<file path="src/rtl/mux_n_rr.sv">
// N-channel registered multiplexer with fixed-select and round-robin arbitration.
// One word is captured per edge into an output register with valid/ready backpressure.
module mux_n_rr #(
    parameter int WIDTH    = 8,
    parameter int CHANNELS = 4,
    parameter int SEL_W    = $clog2(CHANNELS)
) (
    input  logic                        In_Clk,
    input  logic                        In_Rst_n,
    input  logic [CHANNELS*WIDTH-1:0]   In_Data,
    input  logic [CHANNELS-1:0]         In_Valid,
    input  logic [SEL_W-1:0]            In_Sel,
    input  logic                        In_Mode,
    input  logic                        In_Ready,
    output logic [WIDTH-1:0]            Out_Y,
    output logic                        Out_Valid,
    output logic [SEL_W-1:0]            Out_Ch,
    output logic [CHANNELS-1:0]         Out_Ack,
    output logic [15:0]                 Out_Count
);

    // Handshake: a word moves downstream on an edge where Out_Valid && In_Ready;
    // channel c is consumed on an edge where Out_Ack[c] is high (In_Valid[c] must hold until then).

    logic [SEL_W-1:0] rr_ptr;
    logic             fix_hit;
    logic             rr_hit;
    logic [SEL_W-1:0] rr_idx;
    logic             grant_vld;
    logic [SEL_W-1:0] grant_idx;
    logic [WIDTH-1:0] sel_data;
    logic             reg_free;
    logic             capture;
    logic [SEL_W-1:0] next_ptr;
    int               probe;

    // Fixed mode: an out-of-range In_Sel matches no channel, so it never grants.
    always_comb begin
        fix_hit = 1'b0;
        for (int c = 0; c < CHANNELS; c++) begin
            if (In_Sel == SEL_W'(c) && In_Valid[c]) fix_hit = 1'b1;
        end
    end

    // Round-robin: probe rr_ptr, rr_ptr+1, ... wrapping at CHANNELS (not at 2**SEL_W).
    always_comb begin
        rr_hit = 1'b0;
        rr_idx = '0;
        probe  = 0;
        for (int k = 0; k < CHANNELS; k++) begin
            probe = int'(rr_ptr) + k;
            if (probe >= CHANNELS) probe = probe - CHANNELS;
            for (int c = 0; c < CHANNELS; c++) begin
                if (!rr_hit && c == probe && In_Valid[c]) begin
                    rr_hit = 1'b1;
                    rr_idx = SEL_W'(c);
                end
            end
        end
    end

    always_comb begin
        grant_vld = In_Mode ? rr_hit : fix_hit;
        grant_idx = In_Mode ? rr_idx : In_Sel;
        reg_free  = !Out_Valid || In_Ready;
        capture   = In_Rst_n && reg_free && grant_vld;
        sel_data  = '0;
        Out_Ack   = '0;
        for (int c = 0; c < CHANNELS; c++) begin
            if (grant_idx == SEL_W'(c)) begin
                sel_data   = In_Data[c*WIDTH +: WIDTH];
                Out_Ack[c] = capture;
            end
        end
        if (int'(grant_idx) >= CHANNELS - 1) next_ptr = '0;
        else                                 next_ptr = grant_idx + SEL_W'(1);
    end

    always_ff @(posedge In_Clk or negedge In_Rst_n) begin
        if (!In_Rst_n) begin
            Out_Y     <= '0;
            Out_Valid <= 1'b0;
            Out_Ch    <= '0;
            Out_Count <= '0;
            rr_ptr    <= '0;
        end else if (capture) begin
            Out_Y     <= sel_data;
            Out_Valid <= 1'b1;
            Out_Ch    <= grant_idx;
            if (Out_Count != 16'hFFFF) Out_Count <= Out_Count + 16'd1;
            if (In_Mode) rr_ptr <= next_ptr;
        end else if (Out_Valid && In_Ready) begin
            Out_Valid <= 1'b0;
        end
    end

endmodule

</file>
<file path="config.mk">
export PLATFORM = asap7
export DESIGN_NAME = mux_n_rr
export DESIGN_NICKNAME = d
export VERILOG_FILES = /design/src/rtl/mux_n_rr.sv
export SDC_FILE = /design/constraint.sdc
export NUM_CORES = 1
export LEC_CHECK = 0
export BUFFER_PORTS_ARGS = -buffer_cell BUFx2_ASAP7_75t_R
export CORE_ASPECT_RATIO = 1.2
export CORE_MARGIN = 1
export CORE_UTILIZATION = 48
export CORNER = TC
export DETAILED_ROUTE_END_ITERATION = 10
export HOLD_SLACK_MARGIN = 8.0
export PLACE_DENSITY_LB_ADDON = 0.1
export SYNTH_ARGS = -nofsm -noshare
export SYNTH_HDL_FRONTEND = slang
export SYNTH_SLANG_ARGS = --single-unit
</file>
<file path="constraint.sdc">
# times in ps, capacitances in fF
create_clock -name In_Clk -period 280 [get_ports In_Clk]
set_input_delay 0 -clock In_Clk [delete_from_list [all_inputs] [get_ports In_Clk]]
set_output_delay 0 -clock In_Clk [all_outputs]
set_load 2 [all_outputs]
</file>
# After elaboration in Yosys (flattened, before gate mapping)
# Index checks and enable logic that the tools add are counted.
# classes
eq_ne,19
n_addsub,9
order_cmp,5
reduce_logical,64
muxes,52
# ops
cell,count
3-bit by 32-bit equality test with 1-bit output (first input constant),8
2-bit by 32-bit equality test with 1-bit output (first input constant),4
32-bit zero test,4
32-bit two-way mux,4
1-bit logical AND,38
2-bit two-way mux,16
8-bit two-way mux,4
1-bit two-way mux,28
16-bit by 1-bit adder with 16-bit output (second input constant),1
1-bit zero test,16
16-bit != test (second input constant),1
3-bit by 3-bit subtractor with 4-bit output (second input constant),3
3-bit >= comparator (second input constant),3
2-bit equality test (second input constant),4
2-bit by 2-bit adder with 3-bit output (second input constant),2
2-bit by 1-bit equality test with 1-bit output (second input constant),2
2-bit zero test,2
2-bit AND reduction,2
2-bit by 3-bit subtractor with 4-bit output (second input constant),1
2-bit by 1-bit adder with 3-bit output (second input constant),1
2-bit by 3-bit >= comparator with 1-bit output (second input constant),1
2-bit by 1-bit adder with 2-bit output (second input constant),1
2-bit >= comparator (second input constant),1
2-bit nonzero test,1
1-bit logical OR,1
# totals
inputBits,42
ff_bits,29
out_inout_bits,31

# Depth between registers and ports, before layout
# Gate-level depths: netlist (run 1).
# depth
depth_word,71
depth_mapped,8
depth_no_buf,6

# Worst setup path before layout (run 1)
# Ideal clock, no wire load.
# synth_path
kind,register to register
from,reg rr_ptr[1]
to,reg rr_ptr[1]
arrival_ps,298.9
path_stages_with_launch,9
synth_period_minus_slack_ps,317.9
slack_ps,-37.9
required_time_ps,261.0
n_path_buf,2
cell_sequence,DFFASRHQNx1 AND2x2 AO21x1 AO221x1 BUFx3 OAI21x1 BUFx2 AND3x1 OA31x2
# synth_between
elab_chain_len,68
word_cells_on_any_way,115
cone_classes,add/sub: 8; order compare: 5; eq/ne: 12; mux: 38; reduce/logical: 52
# synth_rtl
item,line_no,source
from (decl),25,logic [SEL_W-1:0] rr_ptr;
from (signal assigned),91,if (In_Mode) rr_ptr <= next_ptr;
2-bit by 3-bit subtractor with 4-bit output or 2-bit by 3-bit >= comparator with 1-bit output (tied branches),52,if (probe >= CHANNELS) probe = probe - CHANNELS;
32-bit two-way mux,52,
32-bit zero test,54,if (!rr_hit && c == probe && In_Valid[c]) begin
1-bit logical AND,54,
1-bit two-way mux,54,
1-bit zero test,54,
1-bit logical AND (2 in series),54,
1-bit two-way mux,54,
[... 49 more ...],-,
1-bit logical AND (2 in series),54,
1-bit two-way mux,54,
1-bit zero test,54,
1-bit logical AND (2 in series),54,
2-bit two-way mux or 1-bit two-way mux (tied branches),54,
2-bit two-way mux or 1-bit two-way mux (tied branches),"64, 63",
"2-bit by 1-bit adder with 2-bit output, or another cell as far along",76,else next_ptr = grant_idx + SEL_W'(1);
2-bit two-way mux or 2-bit AND reduction (tied branches),-,
# Parallel ways exist; a longest one is shown, timed or not.
# A chain may end at the register's enable or synchronous reset.

# Final worst setup path (run 1)
# layout_path
from,reg rr_ptr[1]
to,out Out_Ack[0]
# layout_between
elab_chain_len,68
word_cells_on_any_way,113
cone_classes,add/sub: 7; order compare: 4; eq/ne: 12; mux: 38; reduce/logical: 52
# layout_rtl
item,line_no,source
2-bit by 3-bit subtractor with 4-bit output or 2-bit by 3-bit >= comparator with 1-bit output (tied branches),52,
32-bit two-way mux,52,
32-bit zero test,54,
1-bit logical AND,54,
1-bit two-way mux,54,
1-bit zero test,54,
1-bit logical AND (2 in series),54,
1-bit two-way mux,54,
[... 49 more ...],-,
1-bit logical AND (2 in series),54,
1-bit two-way mux,54,
1-bit zero test,54,
1-bit logical AND (2 in series),54,
2-bit two-way mux or 1-bit two-way mux (tied branches),54,
2-bit two-way mux or 1-bit two-way mux (tied branches),"64, 63",
2-bit zero test or 1-bit logical AND (tied branches),"70, 66",
1-bit two-way mux (*),70,if (grant_idx == SEL_W'(c)) begin
to (decl),18,"output logic [CHANNELS-1:0] Out_Ack,"
# Every way passes the cells marked *; elsewhere a longest branch is shown, timed or not.

==> results of run 1 <==
timing repair:
item / in CTS / in global routing
hold endpoints to repair: 40 / 0
setup endpoints to repair: 28 / 29
hold buffers: 41 / 0
cloned: 2 / 0
pin swaps: 24 / 11
setup buffers: 9 / 2
resized for setup: 13 / 3
cell usage in the layout, fill, tap and decap left out, types with 2 or more instances in the layout:
cell type,Yosys,routed
AND2x4,0,2
INVx3,0,2
DFFASRHQNx1,29,29
NOR2x1,6,6
BUFx2,11,116
NAND2x1,10,9
AND2x2,12,10
OR5x1,5,4
OR2x2,5,5
OR3x1,10,10
OAI21x1,4,4
BUFx6f,1,7
AND3x1,6,6
XNOR2x2,9,9
OR4x2,2,2
INVx1,33,33
AO21x1,7,7
AO31x2,10,10
OA211x2,18,18
AND4x1,2,2
TIEHIx1,1,29
AOI21x1,3,3
OA21x2,8,8
OR5x2,1,2
AO221x1,17,16
BUFx3,2,39
XNOR2x1,4,4
OR4x1,3,3
worst min-delay path, stage by stage:
cell    delay (ps)
BUFx2           15
BUFx2           25
AO21x1          24
OA21x2          16
kinds of logic (layout without fill, tap and decap cells):
logic type | count (synthesis) | after routing | synth area share, %
XOR/XNOR | 13 | 13 | 6.83
AO/OA/AOI/OAI | 68 | 68 | 29.9
other | 1 | 29 | 0.139
buffers and inverters | 49 | 199 | 8.55
flip-flops | 29 | 29 | 35.1
AND/OR/NAND/NOR | 65 | 65 | 19.5
synthesized netlist by cell type, types with 2 or more instances:
| library cell | number |
|---|---|
| OR3x1 | 10 |
| OA211x2 | 18 |
| DFFASRHQNx1 | 29 |
| OR2x2 | 5 |
| BUFx2 | 11 |
| AO21x1 | 7 |
| XNOR2x1 | 4 |
| XNOR2x2 | 9 |
| BUFx3 | 2 |
| OA21x2 | 8 |
| AND2x2 | 12 |
| OAI21x1 | 4 |
| OR4x2 | 2 |
| AND3x1 | 6 |
| NAND2x1 | 10 |
| INVx1 | 33 |
| AO31x2 | 10 |
| AO221x1 | 17 |
| NOR2x1 | 6 |
| INVx2 | 2 |
| AND4x1 | 2 |
| AOI21x1 | 3 |
| OR4x1 | 3 |
| OR5x1 | 5 |
metrics by stage:
stage	utilization [%]	setup WS [ps]	std cells	instance area, um2
2_1_floorplan	-	-36.8	253	32.7
3_3_place_gp	65.3	-16.7	405	41.4
3_5_place_dp	65.3	-21.1	405	41.4
4_1_cts	73.1	-42.3	465	46.4
5_1_grt	73.6	-53.9	467	46.7
6_report	73.6	-44.4	467	46.7
worst max path at each step:
stage | startpoint | endpoint | slack [ps] | depth (start not counted)
final | rr_ptr[1] | Out_Ack[0] | -44 | 9
after global routing | rr_ptr[1] | Out_Ack[0] | -54 | 9
after CTS | rr_ptr[1] | Out_Ack[0] | -42 | 9
after detailed placement | Out_Count[8] | Out_Count[7] | -21 | 7
after global placement | rr_ptr[1] | Out_Ack[2] | -17 | 8
after floorplan | Out_Count[4] | Out_Count[7] | -37 | 7
metal layers:
layer / track usage, % / up-vias / part of all wire [%]
M1: - / 1123 / -
M2: 17.9 / 1548 / 34
M3: 18.9 / 183 / 51
M4: 3.66 / 52 / 9.4
M5: 4.45 / 0 / 6.1
M6: 0 / 0 / 0
M7: 0 / - / 0
where the power goes:
group / leakage (nW) / switching (mW) / internal [mW]
logic: 29.7 / 0.155 / 0.182
clock network: 0.725 / 0.0421 / 0.0349
registers: 5.04 / 0.0153 / 0.151
cell type report:
class | count | area [um2] | share of cell area (%)
multi-input cells | 146 | 17.8 | 38.2
flip-flops and latches | 29 | 11.0 | 23.5
well taps | 64 | 1.87 | 4.00
tie cells | 29 | 1.27 | 2.72
repair buffers | 156 | 12.5 | 26.7
clock buffers | 7 | 0.612 | 1.31
clock inverters | 1 | 0.0729 | 0.156
inverters | 35 | 1.57 | 3.37
flip-flops by register name, indices dropped and copies added, names as in the netlist:
name / flops
Out_Count: 16
Out_Y: 8
Out_Ch: 2
rr_ptr: 2
Out_Valid: 1
==> metrics.txt, run 1 <==
PortBufs 72; clock skew 4.12 ps; Syn-to-layout area delta 48.9%; via count 2,906; violated checks negative setup slack; hold path startpoint In_Mode; drt first pass iters 4; Least-Margin Pin Slew 132 ps; Sum Neg Setup Slack -724 ps; ANT cells 0; grt ovf 0; Nets 444; Post-Syn Instances 225; Worst R2R End Out_Y[6]; final worst-path cycle share 116%; min Tclk post-route 324 ps; CTS tree built; TritonCTS Sinks 29; hold path depth 4; overall routing resource usage 9.20%; critical path data required time 280 ps; synth warn 1; FF+latch count, synth 29; Setup violations, final 27; critical path startpoint category flop; Layout fillers 356; M3 wire length 384 um; Site Rows 32; Critical Path Slowest Stage Cell DFFASRHQNx1; sequential cell area fraction in the yosys report 35.1%; first-pass GRT wire length 1230 um; crit-path most repeated cell BUFx3; Via-to-Cell Ratio 6.22; Synth Flop Type DFFASRHQNx1; Worst slew margin 58.9%; vias in the first global route 2,728; Hold Crit Class input port to flop; Bufs on Longest Clock Path 2; mean post-synth cell area 0.139 um2; Die Ht 10.9 um; cell taking the most area after synthesis DFFASRHQNx1; ratio of cells with drive above 1 in the final layout 58.8%; r2r worst-path depth 9; Clock Root Buffer BUFx2; most area-consuming cells after synthesis DFFASRHQNx1, AO221x1, AO31x2; Total Wirelength 757 um; CORE AREA 63.5 um2; HPWL after DPL 534 um; FF-to-FF setup slack -44 ps; WL M4 71 um; count of cell types in the netlist 31; crit-path max cell delay 67 ps; Critical Path AT 324 ps; Yosys top cell area share 35.1%; status finished with violations; async set-reset flop share out of synthesis 100%; Tot Pwr 0.581 mW; DRT iter0 DRCs 90; PD cells 12,400 mW/mm2; Crit Path Max Fanout 3; WL M2 254 um; worst vdd ir 2.23 mV; Worst Path Class, Setup flop to primary output; Hold Slack 13.5 ps; WL per Instance 1.62 um; GPL Wtd Cong 0.577; Leakage 35.5 nW; clk slew on worst S/H paths 28 ps; crit-path cells BUFx3, AND2x4, AO21x1, AO221x2, BUFx6f, OA21x2, NAND2x2, NOR2x1, BUFx3; final number of hold-violating endpoints 0; Crit. End Element primary output; # DRC 0; Bufs and invs on worst path 3; WHS Endpoint rr_ptr[0]; Final ANT Viol Nets 0; RSZ-0062 raised after global routing true; largest net degree at the start of global routing 30; cts bufs inserted 5; synthesized area 31.4 um2; Slew Limit Fails 0; maxcap violations 0; Top-Level Pins 73; chip width 9.38 um; Initial Util 49.4%; PnR worst setup slack -44.4 ps; area of the die 102 um2; worst reg2reg path startpoint rr_ptr[1]; maximum clock frequency 3080 MHz; H-tree depth 2; clock latency on the worst-skew pair 50 ps; crit-path leading delay family compound AO/OA/AOI/OAI gates
Power figures use the tool's default switching activity.
==> run 2: changes to the inputs <==
--- a/config.mk
+++ b/config.mk
@@ -6,9 +6,11 @@
 export NUM_CORES = 1
 export LEC_CHECK = 0
 export BUFFER_PORTS_ARGS = -buffer_cell BUFx2_ASAP7_75t_R
+export CELL_PAD_IN_SITES_DETAIL_PLACEMENT = 1
+export CELL_PAD_IN_SITES_GLOBAL_PLACEMENT = 2
 export CORE_ASPECT_RATIO = 1.2
 export CORE_MARGIN = 1
-export CORE_UTILIZATION = 48
+export CORE_UTILIZATION = 30
 export CORNER = TC
 export DETAILED_ROUTE_END_ITERATION = 10
 export HOLD_SLACK_MARGIN = 8.0
==> run 2 against run 1 <==
Compared with the run above: the run still ends with negative setup slack unresolved; power up 7.6%; via count decreased by 1.9%; clock power grew 48%; worst setup slack got worse by 1.6 ps; hold slack got worse by 5.6 ps; non-clock buffer count up 3; final area up 2.8%; global-route usage fell by 2.1 points; core utilization down 27 points; sequential cell count did not move; combinational power increased by 1%.
==> metrics.txt, run 2 (synthesized netlist as in run 1, its figures left out) <==
min Tclk post-route 326 ps (+1.64 ps); crit-path max cell delay 77 ps (+10 ps); Crit Path Max Fanout 4 (+1); Total Wirelength 843 um (+11%); RSZ-0062 raised after global routing true; PD cells 13,000 mW/mm2 (+4.6%); final worst-path cycle share 116% (+0.59 points); H-tree depth 2 (unchanged); M3 wire length 415 um (+8.1%); CTS tree built; status finished with violations; TritonCTS Sinks 29 (unchanged); Least-Margin Pin Slew 107 ps (-24.6 ps); Hold Crit Class input port to asynchronous set/reset pin; max reg flops 16 (unchanged); Critical Path AT 326 ps (+2 ps); first-pass GRT wire length 1370 um (+11%); largest net degree at the start of global routing 30 (unchanged); critical path startpoint category flop; violated checks negative setup slack; drt first pass iters 4 (unchanged); Final ANT Viol Nets 0 (unchanged); Top reg by flops Out_Count; crit-path cells AND2x2, AO21x1, AO221x1, BUFx6f, OA21x2, NAND2x2, NOR2x1, BUFx3; Nets 448 (+0.90%); Tot Pwr 0.625 mW (+7.6%); clock latency on the worst-skew pair 54 ps (+5 ps); via count 2,850 (-1.9%); maximum clock frequency 3070 MHz (-0.50%); Post-Place Worst Slack -22.1 ps (-0.997 ps); Bufs on Longest Clock Path 2 (unchanged); placed inst area 42.4 um2 (+2.3%); chip width 11.3 um (+21%); top flop regs Out_Count: 16 flops, Out_Y: 8 flops; PortBufs 72 (unchanged); Clock Root Buffer BUFx4; cell area after layout 48.0 um2 (+2.8%); WL M4 74 um (+4.2%); Via-to-Cell Ratio 5.83 (-6.3%); clock skew 3.36 ps (-0.756 ps); CORE AREA 103 um2 (+62%); Die Ht 13.2 um (+22%); Slew Limit Fails 0 (unchanged); GPL Wtd Cong 0.509 (-12%); Top-Level Pins 73 (unchanged); WL per Instance 1.72 um (+6.4%); overall routing resource usage 7.12% (-2.1 points); commonest non-fill, non-tap cell in the layout BUFx2; Sum Neg Setup Slack -657 ps (+67.3 ps); # DRC 0 (unchanged); worst vdd ir 3.94 mV (+77%); ratio of cells with drive above 1 in the final layout 58.5% (-0.33 points); final number of hold-violating endpoints 0 (unchanged); grt ovf 0 (unchanged); critical path data required time 280 ps (about the same); Crit. End Element primary output; maxcap violations 0 (unchanged); PnR worst setup slack -46.1 ps (-1.64 ps); Worst slew margin 66.6% (+7.7 points); most frequent cells in the layout BUFx2, BUFx3, INVx1, DFFASRHQNx1, TIEHIx1; Setup violations, final 27 (unchanged); Worst Path Class, Setup flop to primary output; Site Rows 41 (+28%); Post-Route Utilization 46.7% (-27 points); DRT iter0 DRCs 63 (-30%); Syn-to-layout area delta 53.1%; Initial Util 30.5% (-19 points); vias in the first global route 2,880 (+5.6%); clk slew on worst S/H paths 20 ps (-8 ps); WL M2 308 um (+21%); Critical Path Slowest Stage Cell DFFASRHQNx1; ANT cells 0 (unchanged); cts bufs inserted 5 (unchanged); Leakage 36.9 nW (+4.1%); area of the die 150 um2 (+47%); HPWL after DPL 630 um (+18%)
-- run 2: metal layers --
layer,share of wire (%),GRT usage (%),up-vias
M1,-,-,1134
M2,37,15.1,1520
M3,49,14.3,150
M4,8.8,2.51,46
M5,5.3,3.02,0
M6,0,0,0
M7,0,0,-
-- run 2: timing repair --
action	4_1_cts	5_1_grt
endpoints found under the hold margin	40	0
gates resized for setup	7	8
endpoints found under the setup margin	27	29
pin swaps	28	8
hold buffers	39	0
gates cloned	2	1
setup buffers	10	2
-- run 2: final timing paths --
path	startpoint	cells past startpoint	end	slack, ps
setup / recovery	rr_ptr[1]	8	Out_Ack[0]	-46
hold / removal	In_Rst_n	4	Out_Y[4]	8
setup reg to reg	rr_ptr[1]	9	Out_Y[0]	-46
hold reg to reg	Out_Count[15]	2	Out_Count[15]	71
max in group asynchronous	In_Rst_n	4	Out_Count[2]	248
min in group In_Clk	In_Mode	5	rr_ptr[0]	18
-- run 2: critical path, delay by kind of cell (launching register included) --
family / cells / cell delay (ps)
AOI/OAI and AO/OA: 3 / 91
DFF: 1 / 77
and+or+nand+nor: 3 / 59
buffers and inverters: 2 / 44
-- run 2: area by class of cell --
class	instances	area (um2)
clock buffer	8	1.06
fill	743	54.8
inverter	35	1.56
multi-input combinational	146	17.7
sequential	29	11.0
tap	82	2.39
tie	29	1.27
timing repair buffer	159	13.0
timing repair inverter	1	0.0437
-- run 2: power by group --
group	total (mW)	leakage, nW	switching (mW)	internal [mW]
logic	0.342	30.5	0.154	0.187
registers	0.170	5.04	0.0178	0.152
clock network	0.114	1.38	0.0435	0.0707
-- run 2: metrics by stage --
step	hold WS, ps	cells
6_report	7.88	489
5_1_grt	11.5	489
4_1_cts	10.9	486
3_5_place_dp	15.4	428
3_3_place_gp	14.9	428
2_1_floorplan	-21.2	253
